--- src/rtl/sb_pkg.sv ---
// Shared sideband definitions: symbol bytes, transaction types, parser/deserializer states, CRC helper.
package sb_pkg;

    localparam int unsigned BYTE_W   = 8;
    localparam int unsigned CRC_W    = 16;
    localparam int unsigned TYPE_W   = 3;
    localparam int unsigned RD_W     = 24;
    localparam int unsigned BITCNT_W = 4;

    localparam logic [BYTE_W-1:0] SB_DLE     = 8'hFE;
    localparam logic [BYTE_W-1:0] SB_STX_CMD = 8'h05;
    localparam logic [BYTE_W-1:0] SB_STX_RSP = 8'h04;
    localparam logic [BYTE_W-1:0] SB_LSE     = 8'h80;
    localparam logic [BYTE_W-1:0] SB_CLSE    = 8'h7F;
    localparam logic [BYTE_W-1:0] SB_ETX     = 8'h40;

    localparam logic [TYPE_W-1:0] TT_AT_CMD = 3'd2;
    localparam logic [TYPE_W-1:0] TT_AT_RSP = 3'd3;
    localparam logic [TYPE_W-1:0] TT_LT     = 3'd4;

    localparam logic [CRC_W-1:0] CRC_POLY = 16'h8005;
    localparam logic [CRC_W-1:0] CRC_SEED = 16'hFFFF;

    typedef enum logic {
        DS_HUNT,
        DS_SHIFT
    } deser_state_e;

    typedef enum logic [3:0] {
        P_WAIT_DLE,
        P_GOT_DLE,
        P_LT_CLSE,
        P_CMD_ADDR,
        P_CMD_LEN,
        P_RSP_ADDR,
        P_RSP_LEN,
        P_RSP_DATA,
        P_CRC_HI,
        P_CRC_LO,
        P_END_DLE,
        P_END_ETX
    } parse_state_e;

    // Non-reflected CRC-16 (poly 0x8005), one byte folded in MSB first.
    function automatic logic [CRC_W-1:0] crc16_update(input logic [CRC_W-1:0] crc,
                                                      input logic [BYTE_W-1:0] data);
        logic [CRC_W-1:0] c;
        c = crc ^ {data, 8'h00};
        for (int i = 0; i < 8; i++) begin
            if (c[CRC_W-1]) c = (c << 1) ^ CRC_POLY;
            else            c = c << 1;
        end
        return c;
    endfunction

endpackage

--- src/rtl/sb_rx_crc16.sv ---
// Byte-wide CRC-16 accumulator: init loads the seed (folding the byte in when en is also high).
module sb_rx_crc16
    import sb_pkg::*;
(
    input  logic              sb_clk,
    input  logic              rst,
    input  logic              init_i,
    input  logic              en_i,
    input  logic [BYTE_W-1:0] data_i,
    output logic [CRC_W-1:0]  crc_o
);

    logic [CRC_W-1:0] crc_q;

    // CRC register: seed on init, one byte per enabled cycle.
    always_ff @(posedge sb_clk or negedge rst) begin
        if (!rst) begin
            crc_q <= '0;
        end else if (init_i) begin
            crc_q <= en_i ? crc16_update(CRC_SEED, data_i) : CRC_SEED;
        end else if (en_i) begin
            crc_q <= crc16_update(crc_q, data_i);
        end
    end

    assign crc_o = crc_q;

endmodule

--- src/rtl/sb_trans_receiver_fsm.sv ---
// Sideband receiver: 10-bit symbol deserializer feeding a DLE-framed transaction parser.
module sb_trans_receiver_fsm
    import sb_pkg::*;
#(
    parameter int unsigned DATA_BYTES = 3
) (
    input  logic              sb_clk,
    input  logic              rst,
    input  logic              sbrx,
    output logic              trans_valid,
    output logic [TYPE_W-1:0] trans_type,
    output logic [7:0]        at_addr,
    output logic [6:0]        at_len,
    output logic              at_rw,
    output logic [RD_W-1:0]   rd_data,
    output logic              crc_err,
    output logic              frame_err
);

    localparam logic [1:0] LAST_BYTE = 2'(DATA_BYTES - 1);

    deser_state_e          ds_q;
    logic [BITCNT_W-1:0]   bit_cnt_q;
    logic [BYTE_W-1:0]     shift_q;

    parse_state_e          ps_q;
    logic                  is_rsp_q;
    logic [1:0]            byte_cnt_q;
    logic [7:0]            addr_q;
    logic [6:0]            len_q;
    logic                  rw_q;
    logic [RD_W-1:0]       data_q;
    logic [CRC_W-1:0]      rx_crc_q;
    logic [CRC_W-1:0]      calc_crc;

    logic                  stop_slot_c;
    logic                  sym_valid_c;
    logic                  stop_err_c;
    logic [BYTE_W-1:0]     sym_byte_c;
    logic                  crc_init_c;
    logic                  crc_en_c;

    // The stop bit is judged on the edge that samples it so the parser reacts on that same edge.
    assign stop_slot_c = (ds_q == DS_SHIFT) && (bit_cnt_q == 4'd9);
    assign sym_valid_c = stop_slot_c && sbrx;
    assign stop_err_c  = stop_slot_c && !sbrx;
    assign sym_byte_c  = shift_q;

    // Deserializer: hunt for a start bit, then shift data bits LSB first and release at the stop slot.
    always_ff @(posedge sb_clk or negedge rst) begin
        if (!rst) begin
            ds_q      <= DS_HUNT;
            bit_cnt_q <= '0;
            shift_q   <= '0;
        end else begin
            case (ds_q)
                DS_HUNT: begin
                    if (!sbrx) begin
                        ds_q      <= DS_SHIFT;
                        bit_cnt_q <= 4'd1;
                    end
                end
                DS_SHIFT: begin
                    if (bit_cnt_q == 4'd9) begin
                        ds_q      <= DS_HUNT;
                        bit_cnt_q <= '0;
                    end else begin
                        shift_q   <= {sbrx, shift_q[BYTE_W-1:1]};
                        bit_cnt_q <= bit_cnt_q + 4'd1;
                    end
                end
                default: begin
                    ds_q      <= DS_HUNT;
                    bit_cnt_q <= '0;
                end
            endcase
        end
    end

    // CRC covers STX through the last payload byte.
    assign crc_init_c = sym_valid_c && (ps_q == P_GOT_DLE) &&
                        ((sym_byte_c == SB_STX_CMD) || (sym_byte_c == SB_STX_RSP));
    assign crc_en_c   = crc_init_c ||
                        (sym_valid_c && (ps_q inside {P_CMD_ADDR, P_CMD_LEN, P_RSP_ADDR,
                                                      P_RSP_LEN, P_RSP_DATA}));

    sb_rx_crc16 u_crc (
        .sb_clk (sb_clk),
        .rst    (rst),
        .init_i (crc_init_c),
        .en_i   (crc_en_c),
        .data_i (sym_byte_c),
        .crc_o  (calc_crc)
    );

    // Frame parser with registered status pulses; published fields change only on a good frame.
    always_ff @(posedge sb_clk or negedge rst) begin
        if (!rst) begin
            ps_q        <= P_WAIT_DLE;
            is_rsp_q    <= 1'b0;
            byte_cnt_q  <= '0;
            addr_q      <= '0;
            len_q       <= '0;
            rw_q        <= 1'b0;
            data_q      <= '0;
            rx_crc_q    <= '0;
            trans_valid <= 1'b0;
            trans_type  <= '0;
            at_addr     <= '0;
            at_len      <= '0;
            at_rw       <= 1'b0;
            rd_data     <= '0;
            crc_err     <= 1'b0;
            frame_err   <= 1'b0;
        end else begin
            trans_valid <= 1'b0;
            crc_err     <= 1'b0;
            frame_err   <= 1'b0;
            if (stop_err_c) begin
                frame_err <= 1'b1;
                ps_q      <= P_WAIT_DLE;
            end else if (sym_valid_c) begin
                case (ps_q)
                    P_WAIT_DLE: begin
                        if (sym_byte_c == SB_DLE) ps_q <= P_GOT_DLE;
                    end
                    P_GOT_DLE: begin
                        if (sym_byte_c == SB_STX_CMD) begin
                            ps_q       <= P_CMD_ADDR;
                            is_rsp_q   <= 1'b0;
                            byte_cnt_q <= '0;
                        end else if (sym_byte_c == SB_STX_RSP) begin
                            ps_q       <= P_RSP_ADDR;
                            is_rsp_q   <= 1'b1;
                            byte_cnt_q <= '0;
                        end else if (sym_byte_c == SB_LSE) begin
                            ps_q <= P_LT_CLSE;
                        end else if (sym_byte_c != SB_DLE) begin
                            frame_err <= 1'b1;
                            ps_q      <= P_WAIT_DLE;
                        end
                    end
                    P_LT_CLSE: begin
                        if (sym_byte_c == SB_CLSE) begin
                            trans_valid <= 1'b1;
                            trans_type  <= TT_LT;
                        end else begin
                            frame_err <= 1'b1;
                        end
                        ps_q <= P_WAIT_DLE;
                    end
                    P_CMD_ADDR, P_RSP_ADDR: begin
                        addr_q <= sym_byte_c;
                        ps_q   <= (ps_q == P_CMD_ADDR) ? P_CMD_LEN : P_RSP_LEN;
                    end
                    P_CMD_LEN, P_RSP_LEN: begin
                        len_q <= sym_byte_c[7:1];
                        rw_q  <= sym_byte_c[0];
                        ps_q  <= (ps_q == P_CMD_LEN) ? P_CRC_HI : P_RSP_DATA;
                    end
                    P_RSP_DATA: begin
                        data_q     <= {data_q[RD_W-BYTE_W-1:0], sym_byte_c};
                        byte_cnt_q <= byte_cnt_q + 2'd1;
                        if (byte_cnt_q == LAST_BYTE) ps_q <= P_CRC_HI;
                    end
                    P_CRC_HI: begin
                        rx_crc_q[15:8] <= sym_byte_c;
                        ps_q           <= P_CRC_LO;
                    end
                    P_CRC_LO: begin
                        rx_crc_q[7:0] <= sym_byte_c;
                        ps_q          <= P_END_DLE;
                    end
                    P_END_DLE: begin
                        if (sym_byte_c == SB_DLE) begin
                            ps_q <= P_END_ETX;
                        end else begin
                            frame_err <= 1'b1;
                            ps_q      <= P_WAIT_DLE;
                        end
                    end
                    P_END_ETX: begin
                        if (sym_byte_c != SB_ETX) begin
                            frame_err <= 1'b1;
                        end else if (calc_crc == rx_crc_q) begin
                            trans_valid <= 1'b1;
                            trans_type  <= is_rsp_q ? TT_AT_RSP : TT_AT_CMD;
                            at_addr     <= addr_q;
                            at_len      <= len_q;
                            at_rw       <= rw_q;
                            if (is_rsp_q) rd_data <= data_q;
                        end else begin
                            crc_err <= 1'b1;
                        end
                        ps_q <= P_WAIT_DLE;
                    end
                    default: ps_q <= P_WAIT_DLE;
                endcase
            end
        end
    end

endmodule

--- config.mk ---
export PLATFORM = asap7
export DESIGN_NAME = sb_trans_receiver_fsm
export DESIGN_NICKNAME = d
export VERILOG_FILES = /design/src/rtl/sb_pkg.sv /design/src/rtl/sb_rx_crc16.sv /design/src/rtl/sb_trans_receiver_fsm.sv
export SDC_FILE = /design/constraint.sdc
export NUM_CORES = 1
export LEC_CHECK = 0
export ABC_AREA = 1
export BUFFER_PORTS_ARGS = -buffer_cell BUFx4_ASAP7_75t_R
export CAP_MARGIN = 20
export CORE_AREA = 1 1 14.4 24.5
export CORNER = BC
export CTS_CLUSTER_SIZE = 10
export DETAILED_ROUTE_END_ITERATION = 6
export DIE_AREA = 0 0 15.4 25.5
export PLACE_DENSITY = 0.51
export RECOVER_POWER = 25
export SLEW_MARGIN = 20
export SYNTH_ARGS = -nofsm -noshare
export SYNTH_HDL_FRONTEND = slang
export SYNTH_SLANG_ARGS = --single-unit
--- constraint.sdc ---
# times in ps, capacitances in fF
create_clock -name sb_clk -period 294 [get_ports sb_clk]
set_clock_uncertainty 5 [all_clocks]
set_input_delay 44.1 -clock sb_clk [delete_from_list [all_inputs] [get_ports sb_clk]]
set_output_delay 44.1 -clock sb_clk [all_outputs]
set_load 5 [all_outputs]
* After elaboration in Yosys (flattened, before gate mapping)
Cells that the tools add are included.
** Word-level totals
- Register bits :: 138
- Bits of input ports :: 3
- Output and inout bits :: 46
- Logic and storage cells :: 193
** Operators by class
- Mux-type cells :: 89
- Reduce and logical (&&, ||, !) cells :: 30
- Equality and inequality tests :: 29
- Add/subtract/negate cells :: 2
- Bitwise operators :: 22
** Operators by type and width (count)
- $mux 16 :: 40
- $mux 4 :: 12
- $not 3->3 :: 16
- $pmux 4 s8 :: 1
- $mux 1 :: 24
- $eq 4x4->1 const B :: 5
- $eq 16x16->1 :: 1
- $eq 4x3->1 const B :: 4
- $eq 8x3->1 const B :: 2
- $eq 8x8->1 const B :: 2
- $not 16->16 :: 1
- $xor 16x16->16 :: 1
- $reduce_and 3->1 :: 5
- $reduce_and 4->1 :: 3
- $reduce_and 6->1 :: 2
- $reduce_bool 2->1 :: 5
- $mux 3 :: 3
- $eq 4x2->1 const B :: 2
- $eq 8x7->1 const B :: 1
- $ne 2x2->1 const B :: 4
- $ne 8x7->1 const B :: 1
- $ne 8x8->1 const B :: 1
- $pmux 4 s2 :: 1
- $logic_and 1x1->1 :: 6
- other kinds (21) :: 29

* Depth between registers and ports, before layout
Gate-level depths: netlist of run 1.
- Depth in word-level cells :: 36
- Gate-level depth with buffers :: 12
- Depth with buffers taken out :: 11

* Modules after synthesis
From an unflattened synthesis of run 1, not the netlist that was laid out.
** Second synthesis, totals
- Cell total of the unflattened synthesis :: 821
- Area, all modules :: 118.914 um2
** Modules (own cells, without submodules)
- sb_trans_receiver_fsm :: instances 1, area an instance 99.917 um2, cells an instance 692, seq. area each 46.248 um2
- sb_rx_crc16 :: instances 1, area an instance 18.998 um2, cells an instance 129, seq. area each 6.065 um2

* Worst setup path before layout of run 1
No wires, ideal clock.
- Path type :: reg-to-reg
- Start :: reg bit_cnt_q[0]
- End :: reg addr_q[1]
- Data arrival time :: 238.0 ps
- Library setup time :: 14.7 ps
- Period minus slack after synthesis :: 257.7 ps
- Cell stages (with the launch flop) :: 12
- Data required time :: 274.3 ps
- Buffers on the path :: 1
- Setup slack :: 36.3 ps
- Path through :: DFFASRHQNx1 -> INVx3 -> AND4x2 -> AND2x4 -> NAND2x2 -> INVx5 -> OAI21x1 -> INVx4 -> OAI21x1 -> BUFx6f -> NAND2x1 -> OA21x2
** Between the ends
- Cells in the longest elaborated chain, start to end :: 5
- Elaborated cells between the ends (all ways) :: 6
- Those cells by class :: eq/ne: 1; bitwise: 1; reduce/logical: 4
** Ends and longest elaborated chain
- start, declared :: line sb_trans_receiver_fsm.sv:23 : logic [BITCNT_W-1:0] bit_cnt_q;
- start signal, assigned :: line sb_trans_receiver_fsm.sv:69 : bit_cnt_q <= bit_cnt_q + 4'd1;
- $eq 4x4->1 (*) :: line sb_trans_receiver_fsm.sv:44 : assign stop_slot_c = (ds_q == DS_SHIFT) && (bit_cnt_q == 4'd9);
- $logic_and 1x1->1 (*) :: line sb_trans_receiver_fsm.sv:44
- $logic_and 1x1->1 :: line sb_trans_receiver_fsm.sv:46 : assign stop_err_c = stop_slot_c && !sbrx;
- $not 1->1 (no line)
- $reduce_and 3->1 (no line) (*)
- end signal, assigned :: line sb_trans_receiver_fsm.sv:153 : addr_q <= sym_byte_c;
- end, declared :: line sb_trans_receiver_fsm.sv:29 : logic [7:0] addr_q;
Every way passes the cells marked *; elsewhere a longest branch is shown, timed or not.
A chain may end at the register's enable or synchronous reset.

* Worst setup path after layout of run 1
Same ends and word-level chain as after synthesis.

==> results of run 1 <==
==> state kept, by name, indices dropped and copies added (netlist names) <==
| name | cells |
|---|---|
| ds_q | 1 |
| at_len | 7 |
| bit_cnt_q | 4 |
| rd_data | 24 |
| crc_err | 1 |
| u_crc.crc_o | 16 |
| at_addr | 8 |
| trans_valid | 1 |
| rw_q | 1 |
| shift_q | 8 |
| addr_q | 8 |
| at_rw | 1 |
| byte_cnt_q | 2 |
| rx_crc_q | 16 |
| is_rsp_q | 1 |
| trans_type | 3 |
| ps_q | 4 |
| data_q | 24 |
| len_q | 7 |
| frame_err | 1 |
==> metal layers <==
| layer | global-route usage [%] | up-vias | share of wire, % |
|---|---|---|---|
| M1 | - | 2564 | - |
| M2 | 13.4 | 3761 | 35 |
| M3 | 16.8 | 177 | 59 |
| M4 | 1.58 | 43 | 3.6 |
| M5 | 2.03 | 0 | 2.0 |
| M6 | 0 | 0 | 0 |
| M7 | 0 | - | 0 |
==> how the worst max path moves through the flow <==
stage	from	endpoint	slack (ps)	depth (start not counted)
detailed placement	bit_cnt_q[0]$_DFFE_PN0P_	addr_q[1]$_DFFE_PN0P_	18	10
floorplan	bit_cnt_q[0]$_DFFE_PN0P_	addr_q[1]$_DFFE_PN0P_	36	11
global route	bit_cnt_q[0]$_DFFE_PN0P_	addr_q[0]$_DFFE_PN0P_	4	10
CTS	bit_cnt_q[0]$_DFFE_PN0P_	addr_q[1]$_DFFE_PN0P_	12	10
finish	bit_cnt_q[0]$_DFFE_PN0P_	addr_q[1]$_DFFE_PN0P_	15	10
global placement	bit_cnt_q[0]$_DFFE_PN0P_	addr_q[0]$_DFFE_PN0P_	22	10
==> synthesized netlist by cell type (all sizes together) <==
cell	number
TIEHI	1
AO22	3
AOI21	16
OR4	3
OR5	3
OA21	21
NOR2	94
AND5	1
AND2	14
BUF	34
AO32	2
OR2	1
DFFASRHQN	138
XNOR2	14
AND4	5
INV	123
AOI22	8
AND3	11
OAI22	3
XOR2	30
NAND3	24
NAND2	73
AO21	89
OAI21	25
==> cell families (layout without fill, tap and decap cells) <==
family                    after synthesis  count (layout)
xor gates and xnor gates               44              44
other                                   1             138
and+or+nand+nor                       229             229
AOI/OAI and AO/OA                     167             167
DFF                                   138             138
buffers and inverters                 157             229
==> metrics by stage <==
step	std cells	setup WS, ps
2_1_floorplan	873	36.3
3_3_place_gp	1085	21.7
6_report	1117	15.0
3_5_place_dp	1085	18.2
4_1_cts	1117	12.4
5_1_grt	1117	4.31
==> layout make-up <==
| type | instances | area (sq um) |
|---|---|---|
| inverter | 123 | 5.58 |
| clock inverter | 3 | 0.248 |
| timing repair buffer | 75 | 7.36 |
| fill | 1576 | 180 |
| sequential | 138 | 52.3 |
| tap | 172 | 5.02 |
| clock buffer | 28 | 7.17 |
| multi-input combinational | 440 | 46.4 |
| tie | 138 | 6.04 |
==> timing repair <==
item                       in CTS  in global routing
resized for setup               0                  0
hold buffers                    1                  0
setup buffers                   0                  0
setup endpoints to repair       0                  0
hold endpoints to repair       37                  0
==> critical path: stages (launching register included) <==
cell         delay, ps
DFFASRHQNx1         55
INVx3               12
AND4x2              30
AND2x4              19
NAND2x2             15
INVx5                9
OAI21x1             23
INVx4               14
OAI21x1             39
NAND2x1             18
OA21x2              18
==> power breakdown <==
group          internal [mW]  total, mW  switching (mW)  leakage [nW]
combinational          0.403      0.890           0.487          54.8
clock                  0.693       1.02           0.322          7.25
sequential             0.656      0.716          0.0598          17.0
total                   1.75       2.62           0.869          79.1
==> metrics.cfg, run 1 <==
[finish]
mostFrequentLayoutCells = DFFASRHQNx1 (138), TIEHIx1 (138), INVx1 (117)
drive_gt1_share_pct = 21.2
finalNetCount = 936
postLayoutCoreUtil_pct = 42.0
diodes = 0
syn_to_final_growth_pct = 21.3
fin_area_sq_um = 130

[power]
vdd.ir_drop.worst_v = 0.00541
p_per_area_mw_per_mm2 = 20100
finalPower_mw = 2.62
p_leak_nw = 79.1

[sta]
rsz0062_at_grt = no
min_period_ps = 279
period_share_pct = 94.9
fmax_mhz = 3580
finalSetupViolations = 0
hold_viol_final = 0
tns_ps = 0
whs_ps = 4.11
relSlewSlack_pct = 49.8
drv_slew = 0
worst_slew_pin_slew_ps = 161

[floorplan]
io_pins = 49
core-area_sq_um = 310
start_util_pct = 34.6
die_h_um = 25.5
chipWidth_um = 15.4
num_rows = 86
die_area_sq_um = 393

[synth]
synth_compound_area_share_pct = 15.8
avgSynthCellArea_sq_um = 0.146
yosys.area_share.adder_pct = 0
synth_cells = 736
ys_seq_elements = 138
synth_warnings = 1
synth_top_area_cell = DFFASRHQNx1
synth_comb_area_leader = simple AND/OR/NAND/NOR gates
yosysTopAreaCellShare_pct = 48.8
syn-cell-area_sq_um = 107
synthXorXnorAreaFrac_pct = 6.58
synth_area_leaders = DFFASRHQNx1 (49%), NOR2x1 (7.5%), AO21x1 (7.2%)
synth_simple_gate_area_share_pct = 20.8
synthDistinctLibCells = 37
ys_seq_area_share_pct = 48.8

[min_path]
worstHoldStart = sbrx
min_path_type = primary input to flop
hold_path_end = shift_q[7]$_DFFE_PN0P_
hold_depth = 2

[clock_network]
cts_sinks = 138
clockRootBuffer = BUFx8
clk_latency_ps = 62
clk_pin_slew_ps = 9
cts-buffers-inserted = 17
clk_path_buf_depth = 2
cts_tree = done
h-tree-depth = 4

[outcome]
status = finished clean

[route]
vias_per_cell = 5.86
avgRoutedWirePerCell_um = 1.93
wl_m4_um = 77
vias = 6545
drt_iter0_drc = 145
wl_m3_um = 1280
drc = 0
dr.pass1.iters = 4
m2_length_um = 751
wl_um = 2150
postRouteAntennaNets = 0

[worst_setup_path]
worstPathArrival_ps = 317
endpoint_kind = flop
cp-start-kind = flop
crit-reg2reg-capture = addr_q[1]$_DFFE_PN0P_
r2r-start = bit_cnt_q[0]$_DFFE_PN0P_
critPathKind = flop to flop
rrSetupSlack_ps = 15
cp.required_ps = 332
r2r_cells = 10
cp_max_fo = 16

[placement]
dp_hpwl_um = 1620
placed_cell_area_sq_um = 123
port_buffers = 48
routabilityCongestion = 0.553

[global_route]
grt_max_degree = 49
grt_pass1_wl_um = 3430
overflow = 0
grt_util_all_layers_pct = 7.04
grt_pass1_vias = 6248

[job]
cap_violations = 0

(Power assumes the default switching activity.)
==> run 2, diff against run 1 <==
BUFFER_PORTS_ARGS = -buffer_cell BUFx3_ASAP7_75t_R   (was -buffer_cell BUFx4_ASAP7_75t_R)
clock period = 260 ps   (was 294 ps; I/O delays follow)
==> run 2 against run 1 <==
Via count is 1.9% higher; sequential share of layout area down 0.46 points; fmax rose by 10%; core utilization up 0.48 points; sequential cell count is the same; design area up 1.2%; power is 12% higher; die area stayed put; critical path type unchanged; critical endpoint is now rd_data[16]$_DFFE_PN0P_; highest routed layer unchanged.
==> metrics.cfg, run 2 (same netlist as run 1, synthesis figures left out) <==
[route]
wl_m4_um = 73
drt_iter0_drc = 139
wl_um = 2190
m2_length_um = 779
drc = 0
postRouteAntennaNets = 0
avgRoutedWirePerCell_um = 1.91
dr.pass1.iters = 4
vias_per_cell = 5.82
wl_m3_um = 1280
vias = 6669
dr.max_layer_used = M5

[floorplan]
core-area_sq_um = 310
die_h_um = 25.5
start_util_pct = 34.6
num_rows = 86
io_pins = 49
die_area_sq_um = 393
chipWidth_um = 15.4

[power]
p_leak_nw = 80.7
seqPwrFrac_pct = 27.6
switchingPower_mw = 0.997
internal-power_mw = 1.94
vdd.ir_drop.worst_v = 0.00667
switching_share_pct = 33.9
p_per_area_mw_per_mm2 = 22300
combPwrFrac_pct = 35.3
clockPowerShare_pct = 37.0
finalPower_mw = 2.94

[global_route]
overflow = 0
grt_max_degree = 43
grt_pass1_vias = 6236
grt_pass1_wl_um = 3430
grt_util_all_layers_pct = 7.09

[finish]
n_fill_cell = 1610
instances_no_fill = 1146
fin_area_sq_um = 132
syn_to_final_growth_pct = 22.7
ff_latch_area_sq_um = 52.3
finalNetCount = 964
multi_input_area_sq_um = 46.4
mostFrequentLayoutCells = DFFASRHQNx1 (138), TIEHIx1 (138), INVx1 (117)
drive_gt1_share_pct = 23.5
diodes = 0
top_regs = data_q x24, rd_data x24

[worst_setup_path]
path_delay_family = simple AND/OR/NAND/NOR gates
endpoint_kind = flop
path_buf_inv = 3
rrSetupSlack_ps = 7
slowest_stage = DFFASRHQNx1
cp_cell_sequence = INVx3, AND4x2, AND2x4, INVx1, OR4x1, NOR2x2, BUFx6f, NAND3x1, NAND2x1
cp_max_fo = 22
critPathKind = flop to flop
cp-start-kind = flop
cp.required_ps = 299
worstPathArrival_ps = 291
slowest_delay_ps = 48

[clock_network]
clk_pin_slew_ps = 10
clockRootBuffer = BUFx8
cts_sinks = 138
clk_path_buf_depth = 2
clk_latency_ps = 63
cts_tree = done
cts-buffers-inserted = 17
h-tree-depth = 4

[sta]
period_share_pct = 97.1
tns_ps = 0
finalSetupViolations = 0
min_period_ps = 253
fmax_mhz = 3960
worst_slew_pin_slew_ps = 143
hold_viol_final = 0
drv_slew = 0
relSlewSlack_pct = 55.2
rsz0062_at_grt = yes

[placement]
placed_cell_area_sq_um = 124
routabilityCongestion = 0.566
placed_cells = 1108
port_buffers = 48
dp_hpwl_um = 1670

[min_path]
min_path_type = primary input to flop

[job]
cap_violations = 0

[outcome]
status = finished clean

[run 2: cell types whose count changed in the layout (fill, tap and decap cells not counted), sizes merged]
cell  change
BUF      +27
INV       +2
[run 2: worst min-delay path: stages]
cell	delay, ps
BUFx2	10
BUFx2	12
BUFx3	15
AO21x1	16
[run 2: worst paths after layout]
| check | from | end | cells past startpoint |
|---|---|---|---|
| min in group asynchronous | rst | rx_crc_q[6]$_DFFE_PN0P_ | 3 |
| worst max-delay path | bit_cnt_q[0]$_DFFE_PN0P_ | rd_data[16]$_DFFE_PN0P_ | 9 |
| max in group asynchronous | rst | rd_data[15]$_DFFE_PN0P_ | 3 |
| worst min-delay path | sbrx | shift_q[7]$_DFFE_PN0P_ | 4 |
| worst min register to register | len_q[0]$_DFFE_PN0P_ | at_len[0]$_DFFE_PN0P_ | 1 |
| worst max register to register | bit_cnt_q[0]$_DFFE_PN0P_ | rd_data[16]$_DFFE_PN0P_ | 9 |
[run 2: routing by layer]
layer,global-route usage (%),vias to the layer above
M6,0,0
M5,2.19,0
M3,16.8,173
M4,1.48,41
M7,0,-
M2,13.7,3834
M1,-,2621
[run 2: area by class of cell]
cell class / count / area share (%)
Sequential cell: 138 / 39.8
Multi-Input combinational cell: 440 / 35.2
Inverter: 123 / 4.25
Clock inverter: 5 / 0.299
Tap cell: 172 / 3.81
Clock buffer: 27 / 5.05
Timing Repair Buffer: 103 / 7.01
Tie cell: 138 / 4.59
[run 2: repair_timing]
| action | in CTS | in global routing |
|---|---|---|
| setup endpoints to repair | 0 | 9 |
| hold endpoints to repair | 29 | 1 |
| setup buffers | 0 | 2 |
| hold buffers | 3 | 1 |
| resized for setup | 0 | 1 |
[run 2: through the flow]
step | worst slack (ps) | util [%] | hold WS, ps
floorplan | 2.25 | - | 17.1
global placement | 11.4 | 40.1 | 33.8
detailed placement | 8.07 | 40.1 | 34.0
CTS | 6.32 | 42.4 | 3.49
global route | -0.800 | 42.5 | 11.7
finish | 7.43 | 42.5 | 12.8
[run 2: power groups by stage]
stage          Clock [mW]  Combinational (mW)  Sequential (mW)
6_report             1.09                1.04            0.812
5_1_grt              1.13                1.08            0.816
4_1_cts              1.10                1.03            0.817
3_5_place_dp            0                1.03            0.829
3_3_place_gp            0                1.03            0.828
2_1_floorplan           0               0.887            0.792
==> run 3, diff against run 2 <==
==> constraint.sdc (replaced) <==
# times in ps, capacitances in fF
create_clock -name sb_clk -period 290 [get_ports sb_clk]
set_clock_uncertainty 5 [all_clocks]
set_input_delay 58 -clock sb_clk [delete_from_list [all_inputs] [get_ports sb_clk]]
set_output_delay 58 -clock sb_clk [all_outputs]
set_load 5 [all_outputs]
==> run 3 against run 2 <==
Die area unchanged; first-iteration DRC count up 2.2%; via count down 2.6%; hold slack worse by 0.65 ps; register-to-register slack better by 17 ps; sequential share of layout area up 0.40 points; core utilization down 0.42 points; critical path depth up 1; fmax down 5.1%; setup slack better by 17 ps.
==> metrics.cfg, run 3 (same netlist as run 1, synthesis figures left out) <==
[finish]
mostFrequentLayoutCells = DFFASRHQNx1 (138), TIEHIx1 (138), INVx1 (117)
ff_latch_area_sq_um = 52.3
finalNetCount = 946
top_regs = data_q x24, rd_data x24
instances_no_fill = 1128
drive_gt1_share_pct = 22.1
n_fill_cell = 1600
diodes = 0
syn_to_final_growth_pct = 21.5
multi_input_area_sq_um = 46.4

[min_path]
min_path_type = primary input to flop
hold_depth = 2
worstHoldStart = sbrx
hold_path_end = shift_q[7]$_DFFE_PN0P_

[route]
postRouteAntennaNets = 0
avgRoutedWirePerCell_um = 1.88
vias_per_cell = 5.76
vias = 6498
wl_um = 2120
dr.max_layer_used = M5
drt_iter0_drc = 142
m2_length_um = 756
wl_m4_um = 78
dr.pass1.iters = 2
wl_m3_um = 1240
drc = 0

[worst_setup_path]
crit-reg2reg-capture = addr_q[0]$_DFFE_PN0P_
slowest_delay_ps = 55
critPathKind = flop to flop
slowest_stage = DFFASRHQNx1
r2r_cells = 10
path_buf_inv = 3
path_delay_family = simple AND/OR/NAND/NOR gates
cp_max_fo = 16
rrSetupSlack_ps = 24
cp-start-kind = flop
endpoint_kind = flop
worstPathArrival_ps = 301
cp_cell_sequence = INVx3, AND4x2, AND2x4, NAND2x2, INVx5, OAI21x1, INVx4, OAI21x1, NAND2x1, OA21x2
r2r-start = bit_cnt_q[0]$_DFFE_PN0P_
cp.required_ps = 325
cp_common_cell = OAI21x1

[clock_network]
cts_tree = done
cts-buffers-inserted = 17
clockRootBuffer = BUFx8
h-tree-depth = 4
clk_pin_slew_ps = 9
clk_path_buf_depth = 2
cts_hold_buf = 0
clk_latency_ps = 61
postCtsSetupRepairBufs = 0
cts_sinks = 138
cts_resized = 0

[sta]
hold_viol_final = 0
worst_slew_pin_slew_ps = 142
rsz0062_at_grt = no
fmax_mhz = 3760
period_share_pct = 91.7
tns_ps = 0
min_period_ps = 266
finalSetupViolations = 0
relSlewSlack_pct = 55.6
whs_ps = 12.2
drv_slew = 0

[placement]
dp_hpwl_um = 1640
port_buffers = 48
placed_cells = 1096
routabilityCongestion = 0.566

[global_route]
overflow = 0
grt_util_all_layers_pct = 6.92
grt_pass1_wl_um = 3360
grt_pass1_vias = 6202
grt_max_degree = 42

[job]
cap_violations = 0

[power]
clockPowerShare_pct = 38.4
seqPwrFrac_pct = 27.0
internal-power_mw = 1.77
p_per_area_mw_per_mm2 = 20400
switchingPower_mw = 0.888
combPwrFrac_pct = 34.6
switching_share_pct = 33.4
p_leak_nw = 79.1
finalPower_mw = 2.66
vdd.ir_drop.worst_v = 0.00640

[floorplan]
core-area_sq_um = 310
chipWidth_um = 15.4
die_area_sq_um = 393
io_pins = 49
die_h_um = 25.5
num_rows = 86
start_util_pct = 34.6

[outcome]
status = finished clean

## run 3: cell types whose count changed in the layout (fill, tap and decap cells not counted), sizes merged
| cell | change |
|---|---|
| INV | -2 |
| BUF | -16 |
## run 3: power groups by stage
stage,combinational (mW),clock (mW),sequential [mW]
2_1_floorplan,0.795,0,0.710
3_3_place_gp,0.926,0,0.727
3_5_place_dp,0.925,0,0.727
4_1_cts,0.929,1.04,0.716
5_1_grt,0.961,1.06,0.719
6_report,0.920,1.02,0.717
## run 3: per-stage QoR
stage | utilization, % | setup slack, ps | area (sq um)
finish | 42.1 | 24.0 | 130
global route | 42.1 | 14.8 | 130
CTS | 42.1 | 25.5 | 130
detailed placement | 39.7 | 30.3 | 123
global placement | 39.7 | 33.8 | 123
floorplan | - | 32.3 | 113
## run 3: worst max path at each step
stage	cells after the start	startpoint	end
3_5_place_dp	10	bit_cnt_q[0]$_DFFE_PN0P_	addr_q[1]$_DFFE_PN0P_
6_report	10	bit_cnt_q[0]$_DFFE_PN0P_	addr_q[0]$_DFFE_PN0P_
2_1_floorplan	11	bit_cnt_q[0]$_DFFE_PN0P_	addr_q[1]$_DFFE_PN0P_
4_1_cts	10	bit_cnt_q[0]$_DFFE_PN0P_	addr_q[1]$_DFFE_PN0P_
5_1_grt	10	bit_cnt_q[0]$_DFFE_PN0P_	addr_q[1]$_DFFE_PN0P_
3_3_place_gp	10	bit_cnt_q[0]$_DFFE_PN0P_	addr_q[1]$_DFFE_PN0P_
## run 3: layout make-up
class                           count  share of cell area, %
Clock inverter                      3                  0.201
Tap cell                          172                   3.85
Multi-Input combinational cell    440                   35.6
Tie cell                          138                   4.63
Timing Repair Buffer               85                   5.79
Inverter                          123                   4.29
Clock buffer                       29                   5.51
Sequential cell                   138                   40.2
## run 3: routing by layer
| layer | track usage (%) | vias up |
|---|---|---|
| M7 | 0 | - |
| M6 | 0 | 0 |
| M5 | 2.16 | 0 |
| M4 | 1.59 | 41 |
| M3 | 16.3 | 169 |
| M2 | 13.3 | 3703 |
| M1 | - | 2585 |
